[src/rtl/addsub_serial.sv]
// rtl/addsub_serial.sv - digit-serial adder/subtractor with registered result.
// Optional V/Z/N flag ports are built when ADDSUB_SERIAL_FLAGS_EN is defined.
module addsub_serial #(
  parameter int BUS_WIDTH   = 8,
  parameter int DIGIT_WIDTH = 2
) (
  input  logic                 clk,
  input  logic                 rst,
  input  logic                 start,
  input  logic [BUS_WIDTH-1:0] A,
  input  logic [BUS_WIDTH-1:0] B,
  input  logic                 Cin,
  input  logic                 mode,
  output logic [BUS_WIDTH-1:0] sum,
  output logic                 Cout,
  output logic                 busy,
  output logic                 done
`ifdef ADDSUB_SERIAL_FLAGS_EN
  ,
  output logic                 V,
  output logic                 Z,
  output logic                 N
`endif
);

  localparam int NDIG = BUS_WIDTH / DIGIT_WIDTH;
  localparam int CW   = (NDIG > 1) ? $clog2(NDIG) : 1;

  typedef enum logic [1:0] {
    IDLE = 2'd0,
    RUN  = 2'd1,
    DONE = 2'd2
  } state_t;

  state_t state, state_nxt;

  logic [BUS_WIDTH-1:0] a_reg;
  logic [BUS_WIDTH-1:0] b_reg;
  logic [BUS_WIDTH-1:0] acc_reg;
  logic                 carry_reg;
  logic [CW-1:0]        cnt;

  logic [DIGIT_WIDTH-1:0] a_dig;
  logic [DIGIT_WIDTH-1:0] b_dig;
  logic [DIGIT_WIDTH:0]   dig_sum;
  logic [BUS_WIDTH-1:0]   acc_nxt;
  logic                   last_dig;

  // One digit slice per cycle; partial results collect in acc_reg, never in sum.
  always_comb begin
    a_dig    = a_reg[int'(cnt) * DIGIT_WIDTH +: DIGIT_WIDTH];
    b_dig    = b_reg[int'(cnt) * DIGIT_WIDTH +: DIGIT_WIDTH];
    dig_sum  = {1'b0, a_dig} + {1'b0, b_dig} + {{DIGIT_WIDTH{1'b0}}, carry_reg};
    acc_nxt  = acc_reg;
    acc_nxt[int'(cnt) * DIGIT_WIDTH +: DIGIT_WIDTH] = dig_sum[DIGIT_WIDTH-1:0];
    last_dig = (cnt == CW'(NDIG - 1));
  end

  always_ff @(posedge clk) begin
    if (rst) begin
      state <= IDLE;
    end else begin
      state <= state_nxt;
    end
  end

  always_comb begin
    state_nxt = state;
    case (state)
      IDLE:    if (start) state_nxt = RUN;
      RUN:     if (last_dig) state_nxt = DONE;
      DONE:    state_nxt = IDLE;
      default: state_nxt = IDLE;
    endcase
  end

  always_comb begin
    busy = (state != IDLE);
    done = (state == DONE);
  end

  always_ff @(posedge clk) begin
    if (rst) begin
      a_reg     <= '0;
      b_reg     <= '0;
      acc_reg   <= '0;
      carry_reg <= 1'b0;
      cnt       <= '0;
      sum       <= '0;
      Cout      <= 1'b0;
    end else begin
      case (state)
        IDLE: begin
          if (start) begin
            a_reg     <= A;
            b_reg     <= mode ? B : ~B;
            carry_reg <= Cin;
            acc_reg   <= '0;
            cnt       <= '0;
          end
        end
        RUN: begin
          acc_reg   <= acc_nxt;
          carry_reg <= dig_sum[DIGIT_WIDTH];
          cnt       <= cnt + CW'(1);
          if (last_dig) begin
            sum  <= acc_nxt;
            Cout <= dig_sum[DIGIT_WIDTH];
          end
        end
        default: ;
      endcase
    end
  end

`ifdef ADDSUB_SERIAL_FLAGS_EN
  // Overflow when both effective operands share a sign the result does not.
  always_ff @(posedge clk) begin
    if (rst) begin
      V <= 1'b0;
      Z <= 1'b0;
      N <= 1'b0;
    end else if (state == RUN && last_dig) begin
      V <= (a_reg[BUS_WIDTH-1] == b_reg[BUS_WIDTH-1]) &&
           (acc_nxt[BUS_WIDTH-1] != a_reg[BUS_WIDTH-1]);
      Z <= (acc_nxt == '0);
      N <= acc_nxt[BUS_WIDTH-1];
    end
  end
`endif

endmodule
[config.mk]
export PLATFORM = asap7
export DESIGN_NAME = addsub_serial
export DESIGN_NICKNAME = d
export VERILOG_FILES = /design/src/rtl/addsub_serial.sv
export SDC_FILE = /design/constraint.sdc
export NUM_CORES = 1
export LEC_CHECK = 0
export BUFFER_PORTS_ARGS = -buffer_cell BUFx2_ASAP7_75t_R
export CAP_MARGIN = 40
export CELL_PAD_IN_SITES_DETAIL_PLACEMENT = 1
export CELL_PAD_IN_SITES_GLOBAL_PLACEMENT = 2
export CORE_ASPECT_RATIO = 1.5
export CORE_MARGIN = 2
export CORE_UTILIZATION = 37
export CORNER = TC
export CTS_CLUSTER_DIAMETER = 50
export DETAILED_ROUTE_END_ITERATION = 8
export PLACE_DENSITY_LB_ADDON = 0.25
export SETUP_SLACK_MARGIN = 20.0
export SYNTH_ARGS = -nofsm -noshare
export SYNTH_HDL_FRONTEND = slang
export SYNTH_SLANG_ARGS = --single-unit
[constraint.sdc]
# times in ps, capacitances in fF
create_clock -name clk -period 480 [get_ports clk]
set_clock_uncertainty 10 [all_clocks]
set_input_delay 72 -clock clk [delete_from_list [all_inputs] [get_ports clk]]
set_output_delay 72 -clock clk [all_outputs]
set_load 1 [all_outputs]
==> results of run 1 <==
==> worst max path at each step <==
stage / to / slack, ps / cells after the start
floorplan: acc_reg[1]$_SDFFE_PP0P_ / 122 / 10
global placement: acc_reg[1]$_SDFFE_PP0P_ / 89 / 9
detailed placement: acc_reg[1]$_SDFFE_PP0P_ / 79 / 9
CTS: acc_reg[3]$_SDFFE_PP0P_ / 77 / 9
global route: acc_reg[5]$_SDFFE_PP0P_ / 62 / 9
finish: acc_reg[5]$_SDFFE_PP0P_ / 79 / 9
==> logic make-up (layout without fill, tap and decap cells) <==
family,after synthesis,count (layout),synth area share (%)
compound gates,55,55,23.7
buf+inv,44,68,12.3
xor+xnor,8,8,4.88
simple gates,51,51,17.7
fa+ha+maj,2,2,1.55
flops,36,36,39.9
==> worst reg2reg max path: cells and delay by family, from the launching register on <==
kind,cells,stage delay (ps)
compound gates,3,96
fa+ha+maj,2,78
buf+inv,2,35
flops,1,121
simple gates,2,49
==> cell usage after synthesis <==
master and count:
BUFx4f 1, OA222x2 1, NAND2x2 1, BUFx6f 2, AOI21x1 1, AND3x1 4, OA21x2 2, INVx4 1
XNOR2x2 8, INVx2 1, OR2x6 1, AO32x1 6, NOR2x1 2, AO21x1 10, AOI221x1 1, BUFx2 6
FAx1 2, DFFHQNx1 36, INVx1 27, OR2x2 4, OR4x1 1, AND2x2 3, BUFx3 3, OA211x2 30
BUFx12f 3, NAND2x1 34, AND4x2 1, OAI21x1 4
==> layout make-up <==
| class | count | area [µm²] | area share (%) |
|---|---|---|---|
| well taps | 74 | 2.16 | 7.32 |
| clock buffers | 7 | 0.598 | 2.03 |
| flip-flops and latches | 36 | 10.5 | 35.6 |
| repair buffers | 31 | 2.26 | 7.66 |
| multi-input cells | 116 | 12.6 | 42.7 |
| clock inverters | 1 | 0.0729 | 0.247 |
| inverters | 29 | 1.33 | 4.50 |
==> power by group through the flow <==
| stage | sequential [W] | combinational, W | clock, W |
|---|---|---|---|
| detailed placement | 0.000104 | 0.0000347 | 0 |
| finish | 0.000100 | 0.0000345 | 0.0000494 |
| floorplan | 0.000102 | 0.0000344 | 0 |
| CTS | 0.000100 | 0.0000348 | 0.0000498 |
| global placement | 0.000104 | 0.0000341 | 0 |
| global route | 0.000100 | 0.0000365 | 0.0000532 |
==> per-layer routing <==
metal | share of wire [%] | track usage, %
M6 | 0 | 0
M3 | 53 | 8.77
M2 | 33 | 6.29
M4 | 7.7 | 2.00
M7 | 0 | 0
M5 | 5.6 | 2.11
==> cells in the final DEF (no fill, tap or decap), drive strengths merged, types with 2 or more instances in the layout <==
cell	Yosys	layout
NOR2	2	2
OA211	30	30
XNOR2	8	8
AND3	4	4
AO21	10	10
INV	29	30
AND2	3	3
OA21	2	2
BUF	15	38
FA	2	2
NAND2	35	35
OR2	5	5
DFFHQN	36	36
AO32	6	6
OAI21	4	4
==> stage by stage <==
step / hold WS [ps] / power (W) / util [%] / worst slack, ps
finish: 23.0 / 0.000184 / 43.4 / 78.8
floorplan: 48.4 / 0.000136 / - / 122
global route: 19.3 / 0.000190 / 43.4 / 61.7
global placement: 51.1 / 0.000138 / 42.4 / 89.4
CTS: 21.9 / 0.000185 / 43.4 / 76.7
detailed placement: 54.8 / 0.000139 / 42.4 / 79.4
==> metrics.txt, run 1 <==
Final GP Congestion about 0.51; ant diodes 0; Residual DRC 0; R2R Path End acc_reg[5]$_SDFFE_PP0P_; switching pwr between 0.00005 and 0.00006 W; Cell Area, Synth around 26 µm²; H-Tree Depth 2; worst vdd ir approximately 1.2 mV; via count 1663; Least-Margin Pin Slew 186 ps; M3 routed WL between 200 and 300 µm; Detail Route M4 WL ~38 µm; WHS Endpoint state[0]$_SDFFE_PP0P_; post-CTS setup buffer count 0; TritonCTS clock tree done; CP top delay family flip-flops; warnings from Yosys 1; CP startpoint cnt[0]$_SDFFE_PP0P_; Yosys top cell by area DFFHQNx1; CP max-delay cell DFFHQNx1; Setup TNS 0 ps; DR iter-0 viols 35; fmax approximately 2500 MHz; CP Cell Sequence NAND2x1, OA211x2, AO21x1, FAx1, INVx1, FAx1, INVx1, AND3x1, AO32x1; Worst Hold Path Cells 2; Slew Limit Fails 0; Worst path max stage delay ~120 ps; Worst-path clk slew 36 ps; average cell area after synthesis between 0.1 and 0.15 µm²; I/O Buffers 31; max-cap violations 0; share of cells above drive strength 1 about two fifths; instance area at placement 28.8 µm²; Hold-fix buffers, CTS 0; largest net degree at the start of global routing 36; CTS sink cnt 36; worst path arrival time approximately 430 ps; Leak between 20 and 25 nW; first-pass GRT wire length 792 µm; Slew HR between 40% and 50%; post-CTS sizing 0; HP Start rst; CP startpoint kind flop; sequential power share 54.4%; synth unique cells 28; DRT antenna net count 0; post-synthesis sequential area ratio about two fifths; I/O pin count 32; Tcrit/Tclk final between 80% and 90%; Clock Latency Late Sink roughly 54 ps; die span in y 14.3 µm; largest cells by area after synthesis DFFHQNx1, OA211x2, NAND2x1, XNOR2x2, INVx1; Mapped Nets between 200 and 250; DP Wirelength just under 400 µm; first drt pass iteration count 2; DIE AREA 156 µm²; # setup viols final 0; DRT Wirelength between 400 and 500 µm; CP Class flop to flop; core area roughly 70 µm²; Final nets 242; dpl cells 286; Row Count 37; min cycle time layout between 400 and 500 ps; Total GRT Usage approximately 3.9%; Comb power frac 18.8%; r2r setup slk about 79 ps; RSZ-0062 raised after global routing no; Hold Path Class input port to flop; top-area cell type share of the netlist area 39.9%; outcome finished clean; endpoints failing hold 0; fill cell count approximately 440; Via density about 5.7; sw frac 28.6%; Root Buffer BUFx2; R2R depth 9; Layout area overhead 12.1%; Num CTS Buffers 5; number of synthesized register bits 36; CP endpoint kind flop; RR Startpoint cnt[0]$_SDFFE_PP0P_; Non-Filler Instances between 200 and 300; Required @ worst endpoint approximately 510 ps; clk buf depth 2; wire length per cell 1.69 µm; Die Wd roughly 11 µm; P_int around 0.00013 W; Power Density slightly above 6000 nW/µm²; CP bufs+invs 2; cell count after synthesis around 200; final instance area roughly 29 µm²; M2 Routed Length between 150 and 200 µm; critical path fanouts, max 18; clock network power share a little over a quarter; vias in the first global route approximately 1800; remaining global-route overflow 0; Initial Util between 30% and 40%
No activity file was read; power rests on OpenSTA's default activity.
==> inputs of run 2 (changes only) <==
Settings changed: CORE_UTILIZATION 37 to 33.
Clock period 480 ps to 325 ps, I/O delays scaled along.
==> run 2 against run 1 <==
Against the previous run:
- the run now ends with setup timing unresolved
- worst hold slack worse by 14 ps
- sequential cell count stayed put
- sequential share of layout area is 1.6 points lower
- setup slack worse by 100 ps
- die area is 8.1% higher
- final area is 4.8% higher
- non-clock buffer count is 14 higher
- clock-buffer cell count stayed put
- global-route usage is 0.17 points lower
- first-iteration DRC count is 31% higher
- register-to-register slack worse by 100 ps
- highest routed layer unchanged
==> metrics.txt, run 2 (synthesis results as in run 1) <==
DRT antenna net count 0; via count around 1700; Tcrit/Tclk final 107%; TritonCTS clock tree done; Residual DRC 0; Total GRT Usage between 3 and 4%; clock network power share a little over a quarter; worst vdd ir around 2.3 mV; Least-Margin Pin Slew 89.0 ps; Num CTS Buffers 5; Initial Util about a third; M3 routed WL ~270 µm; Final nets between 200 and 300; first-pass GRT wire length between 800 and 900 µm; outcome complete, but fails checks; fill cell count around 500; I/O Buffers 31; HP Start Cin; share of cells above drive strength 1 45.3%; post-CTS sizing 0; DRT Wirelength approximately 500 µm; wire length per cell between 1.5 and 2 µm; total power 0.000281 W; CP top delay family compound AO/OA/AOI/OAI gates; Die Wd 11.3 µm; min cycle time layout 347 ps; I/O pin count 32; R2R Path End acc_reg[1]$_SDFFE_PP0P_; DIE AREA approximately 170 µm²; Via density approximately 5.5; worst path arrival time ~380 ps; # setup viols final 3; WHS Endpoint carry_reg$_SDFFE_PP0P_; RSZ-0062 raised after global routing yes; Power Density between 9000 and 10000 nW/µm²; sw frac about 28%; Clock Latency Late Sink approximately 53 ps; ant diodes 0; commonest non-fill, non-tap cells in the layout BUFx2, DFFHQNx1, NAND2x1; Layout area overhead 17.6%; H-Tree Depth 2; instance area at placement between 30 and 40 µm²; RR Startpoint cnt[0]$_SDFFE_PP0P_; CP bufs+invs 3; Row Count 39; Non-Filler Instances roughly 310; uppermost layer routed M5; Root Buffer BUFx2; failing checks setup timing; DP Wirelength roughly 400 µm; final instance area approximately 30 µm²; critical path fanouts, max 10; CP startpoint kind flop; R2R depth 10; max-cap violations 0; DR iter-0 viols between 40 and 50; commonest non-fill, non-tap cell in the layout BUFx2; clk buf depth 2; largest net degree at the start of global routing 34; die span in y around 15 µm; Hold Path Class input port to flop; Min Hold Slack a little over 9 ps; r2r setup slk -22 ps; M2 Routed Length between 150 and 200 µm; vias in the first global route ~1700; CTS sink cnt 36; Worst path max stage delay 64 ps; Slew HR 72.2%; fmax 2880 MHz; Required @ worst endpoint 355 ps; Comb power frac between 20% and 30%; CP Class flop to flop; Worst-path clk slew about 36 ps; sequential power share 51.8%; CP Cell Sequence BUFx6f, NAND2x1, OA211x2, AO21x1, FAx1, INVx1, FAx1, INVx1, AND3x1, AO32x1; endpoints failing hold 0; Final GP Congestion roughly 0.51; first drt pass iteration count 2; Leak between 20 and 30 nW; CP max-delay cell DFFHQNx1; dpl cells approximately 300; switching pwr a little under 0.00008 W; core area between 70 and 80 µm²; remaining global-route overflow 0; P_int between 0.0002 and 0.00025 W; Worst Hold Path Cells 3; CP endpoint kind flop; Detail Route M4 WL about 37 µm; setup ws final -21.9 ps; Slew Limit Fails 0
## run 2: worst register-to-register path, stage delays in order, from the launching register on
cell	delay, ps
DFFHQNx1	64
BUFx6f	25
NAND2x1	9
OA211x2	34
AO21x1	28
FAx1	25
INVx1	17
FAx1	50
INVx1	16
AND3x1	30
AO32x1	26
## run 2: how the worst max path moves through the flow
stage | startpoint | end | cells past startpoint
2_1_floorplan | cnt[0]$_SDFFE_PP0P_ | acc_reg[1]$_SDFFE_PP0P_ | 10
3_3_place_gp | cnt[0]$_SDFFE_PP0P_ | acc_reg[5]$_SDFFE_PP0P_ | 10
3_5_place_dp | cnt[0]$_SDFFE_PP0P_ | acc_reg[3]$_SDFFE_PP0P_ | 10
4_1_cts | cnt[0]$_SDFFE_PP0P_ | acc_reg[1]$_SDFFE_PP0P_ | 10
5_1_grt | cnt[0]$_SDFFE_PP0P_ | acc_reg[1]$_SDFFE_PP0P_ | 10
6_report | cnt[0]$_SDFFE_PP0P_ | acc_reg[1]$_SDFFE_PP0P_ | 10
## run 2: area by class of cell
class	count	area [µm²]	area share, %
Clock buffer	7	0.642	2.07
Clock inverter	1	0.0729	0.236
Inverter	29	1.33	4.29
Multi-Input combinational cell	116	12.6	40.7
Sequential cell	36	10.5	33.9
Tap cell	78	2.27	7.36
Timing Repair Buffer	45	3.53	11.4
## run 2: layer usage
layer | track usage [%] | up-vias
M1 | - | 723
M2 | 6.60 | 909
M3 | 8.23 | 61
M4 | 1.96 | 20
M5 | 1.50 | 0
M6 | 0 | 0
M7 | 0 | -
## run 2: repair_timing
action / in CTS / in global routing
hold buffers: 1 / 0
setup buffers: 1 / 0
endpoints found under the setup margin: 5 / 8
endpoints found under the hold margin: 2 / 0
## run 2: power by group through the flow
stage,combinational (W),clock [W],sequential [W]
global route,0.0000619,0.0000821,0.000146
finish,0.0000584,0.0000770,0.000145
global placement,0.0000579,0,0.000151
floorplan,0.0000518,0,0.000150
CTS,0.0000590,0.0000785,0.000146
detailed placement,0.0000581,0,0.000151
## run 2: stage by stage
stage,TNS [ps],utilization (%),setup WS (ps)
2_1_floorplan,-44.4,-,-14.8
3_3_place_gp,-41.2,39.4,-13.8
3_5_place_dp,-62.5,39.4,-21.1
4_1_cts,-69.9,40.6,-23.8
5_1_grt,-132,40.6,-41.9
6_report,-64.3,40.6,-21.9
==> inputs of run 3 (changes only) <==
Settings changed: ABC_AREA set to 1, CAP_MARGIN 40 to not set, CORE_UTILIZATION 33 to 34.
==> run 3 against run 2 <==
Against the previous run:
- the run still ends with setup timing unresolved
- worst hold slack lost 2.5 ps
- first-iteration DRC count shrank 43%
- non-clock buffer count grew 8
- combinational power grew 38%
- power grew 8.6%
- clock power grew 7.4%
- critical path depth grew 2
- via count grew 14%
- routed wire length grew 19%
- register-to-register slack is essentially flat
- sequential cell count is the same
- critical path type unchanged
- critical endpoint is now sum[5]$_SDFFE_PP0P_
- largest cell class unchanged
- highest routed layer unchanged
==> metrics.txt, run 3 <==
outcome complete, but fails checks; failing checks setup timing; Worst-path clk slew 21 ps; Stages on worst setup path 12; Worst Setup EP sum[5]$_SDFFE_PP0P_; RSZ-0062 raised after global routing yes; worst path arrival time between 300 and 400 ps; top-area cell type share of the netlist area 33.7%; average cell area after synthesis between 0.1 and 0.15 µm²; Final GP Congestion ~0.53; fmax a little under 3000 MHz; via count 1954; remaining global-route overflow 0; Residual DRC 0; vias in the first global route roughly 2100; Post-synth top cells DFFHQNx1, AOI21x1, INVx1; Initial Util a little over a third; clk buf depth 2; H-Tree Depth 2; Num CTS Buffers 5; Least-Margin Pin Slew approximately 87 ps; Mapped Nets between 200 and 300; Total GRT Usage 4.16%; commonest non-fill, non-tap cell in the layout DFFHQNx1; Tcrit/Tclk final 107%; most frequent cell after synthesis DFFHQNx1; warnings from Yosys 1; # setup viols final 7; DP Wirelength between 400 and 500 µm; I/O Buffers 31; commonest non-fill, non-tap cells in the layout DFFHQNx1, AOI21x1, INVx1, BUFx2, NAND2x1; largest net degree at the start of global routing 20; Core Util, Final 43.0%; Leak 32.6 nW; endpoints failing hold 0; Cell Area, Synth 31.2 µm²; DP Worst Slack -50.6 ps; CP Class flop to flop; Slew HR between 70 and 80%; first drt pass iteration count 2; Setup TNS -128 ps; CP startpoint cnt[0]$_SDFFE_PP0P_; Final nets 312; setup ws final -22.2 ps; largest cells by area after synthesis DFFHQNx1, AOI21x1, NAND2x1, OAI21x1, AO21x1; Top FF cell, synth DFFHQNx1; DRT antenna net count 0; DR iter-0 viols 26; Yosys top cell by area DFFHQNx1; M2 Routed Length 209 µm; R2R Path End sum[5]$_SDFFE_PP0P_; Via density 5.22; Required @ worst endpoint around 360 ps; die span in y 15.7 µm; share of cells above drive strength 1 between 30% and 40%; Worst path max stage delay roughly 59 ps; number of synthesized register bits 36; CP most frequent cell FAx1; post-synthesis sequential area ratio roughly a third; Hold Path Class input port to flop; CP top delay family buffers and inverters; Detail Route M4 WL around 41 µm; min cycle time layout ~350 ps; DRT Wirelength a little under 600 µm; TritonCTS clock tree done; first-pass GRT wire length between 900 and 1000 µm; ant diodes 0; r2r setup slk -22 ps; Hold-fix buffers, CTS 0; R2R depth 12; core area between 80 and 90 µm²; Die Wd around 12 µm; CP Cell Sequence BUFx6f, NAND2x2, INVx3, AOI22x1, NAND2x1, FAx1, INVx1, FAx1, BUFx8, NOR3x2, NOR3x1, NOR2x1; critical path fanouts, max 5; M3 routed WL around 320 µm; worst vdd ir roughly 2.3 mV; I/O pin count 32; Slew Limit Fails 0; Root Buffer BUFx4; RR Startpoint cnt[0]$_SDFFE_PP0P_; Min Hold Slack 6.78 ps; Layout area overhead 20.8%; Async S/R FF share, synth 0%; CP max-delay cell DFFHQNx1; synth unique cells 24; Power Density a little over 8000 nW/µm²; DIE AREA 186 µm²; CP bufs+invs 4; CTS sink cnt 36; CP endpoint kind flop; Row Count 42; wire length per cell 1.59 µm; max-cap violations 0; cell count after synthesis about 250; CP startpoint kind flop; total power ~0.0003 W; Clock Latency Late Sink 56 ps
[run 3: cell count changes in the layout (fill, tap and decap cells not counted), moves of 7 or more]
cell     before  now
AOI21x1       1   35
OA211x2      30    0
NOR2x1        2   12
OAI21x1       4   14
AOI22x1       0    8
AO21x1       10   17
BUFx3        12   19
[run 3: per-stage QoR]
step / area [µm²] / cells
after floorplan: 31.8 / 246
after detailed placement: 36.4 / 361
after global routing: 37.7 / 374
after global placement: 36.4 / 361
final: 37.7 / 374
after CTS: 37.4 / 372
[run 3: worst min-delay path by stage]
stage / start / to / slack [ps] / depth (start not counted)
floorplan: Cin / carry_reg$_SDFFE_PP0P_ / 48 / 2
global placement: a_reg[1]$_SDFFE_PP0P_ / a_reg[1]$_SDFFE_PP0P_ / 56 / 2
detailed placement: b_reg[0]$_SDFFE_PP0P_ / b_reg[0]$_SDFFE_PP0P_ / 56 / 2
CTS: Cin / carry_reg$_SDFFE_PP0P_ / 5 / 3
global route: Cin / carry_reg$_SDFFE_PP0P_ / 4 / 3
finish: A[7] / a_reg[7]$_SDFFE_PP0P_ / 7 / 3
[run 3: layer usage]
layer | share of wire, % | global-route usage (%) | vias up
M1 | - | - | 854
M2 | 35 | 7.48 | 1038
M3 | 53 | 9.12 | 41
M4 | 6.9 | 2.11 | 21
M5 | 4.4 | 1.46 | 0
M6 | 0 | 0 | 0
M7 | 0 | 0 | -
[run 3: cells by family (layout without fill, tap and decap cells)]
| family | Yosys count | count (layout) | share of synthesized area [%] |
|---|---|---|---|
| DFF | 36 | 36 | 33.7 |
| AOI/OAI and AO/OA | 75 | 75 | 27.2 |
| xor gates and xnor gates | 8 | 8 | 4.11 |
| adders and majority gates | 2 | 2 | 1.31 |
| and+or+nand+nor | 68 | 68 | 22.1 |
| buffers and inverters | 57 | 101 | 11.7 |
[run 3: cell type report]
cell class	count	area, µm²
clock buffer	8	0.773
tap	84	2.45
inverter	40	2.03
multi-input combinational	153	17.5
timing repair buffer	53	4.39
fill	566	49.9
sequential	36	10.5
[run 3: worst register-to-register path, delay by kind of cell, from the launching register on]
| kind | cells | stage delay [ps] |
|---|---|---|
| flops | 1 | 59 |
| compound gates | 1 | 16 |
| fa+ha+maj | 2 | 77 |
| simple gates | 5 | 79 |
| buf+inv | 4 | 94 |
[run 3: repair_timing]
action / in CTS / in global routing
gates resized for setup: 0 / 3
setup buffers: 3 / 2
pin swaps: 1 / 5
endpoints found under the setup margin: 14 / 8
cloned: 0 / 0
[run 3: power breakdown]
part | internal [W] | switching (W) | leakage (nW) | total [W]
Clock | 0.0000395 | 0.0000433 | 0.870 | 0.0000827
Combinational | 0.0000337 | 0.0000467 | 23.8 | 0.0000804
Sequential | 0.000138 | 0.00000352 | 7.99 | 0.000142
Total | 0.000211 | 0.0000935 | 32.6 | 0.000305
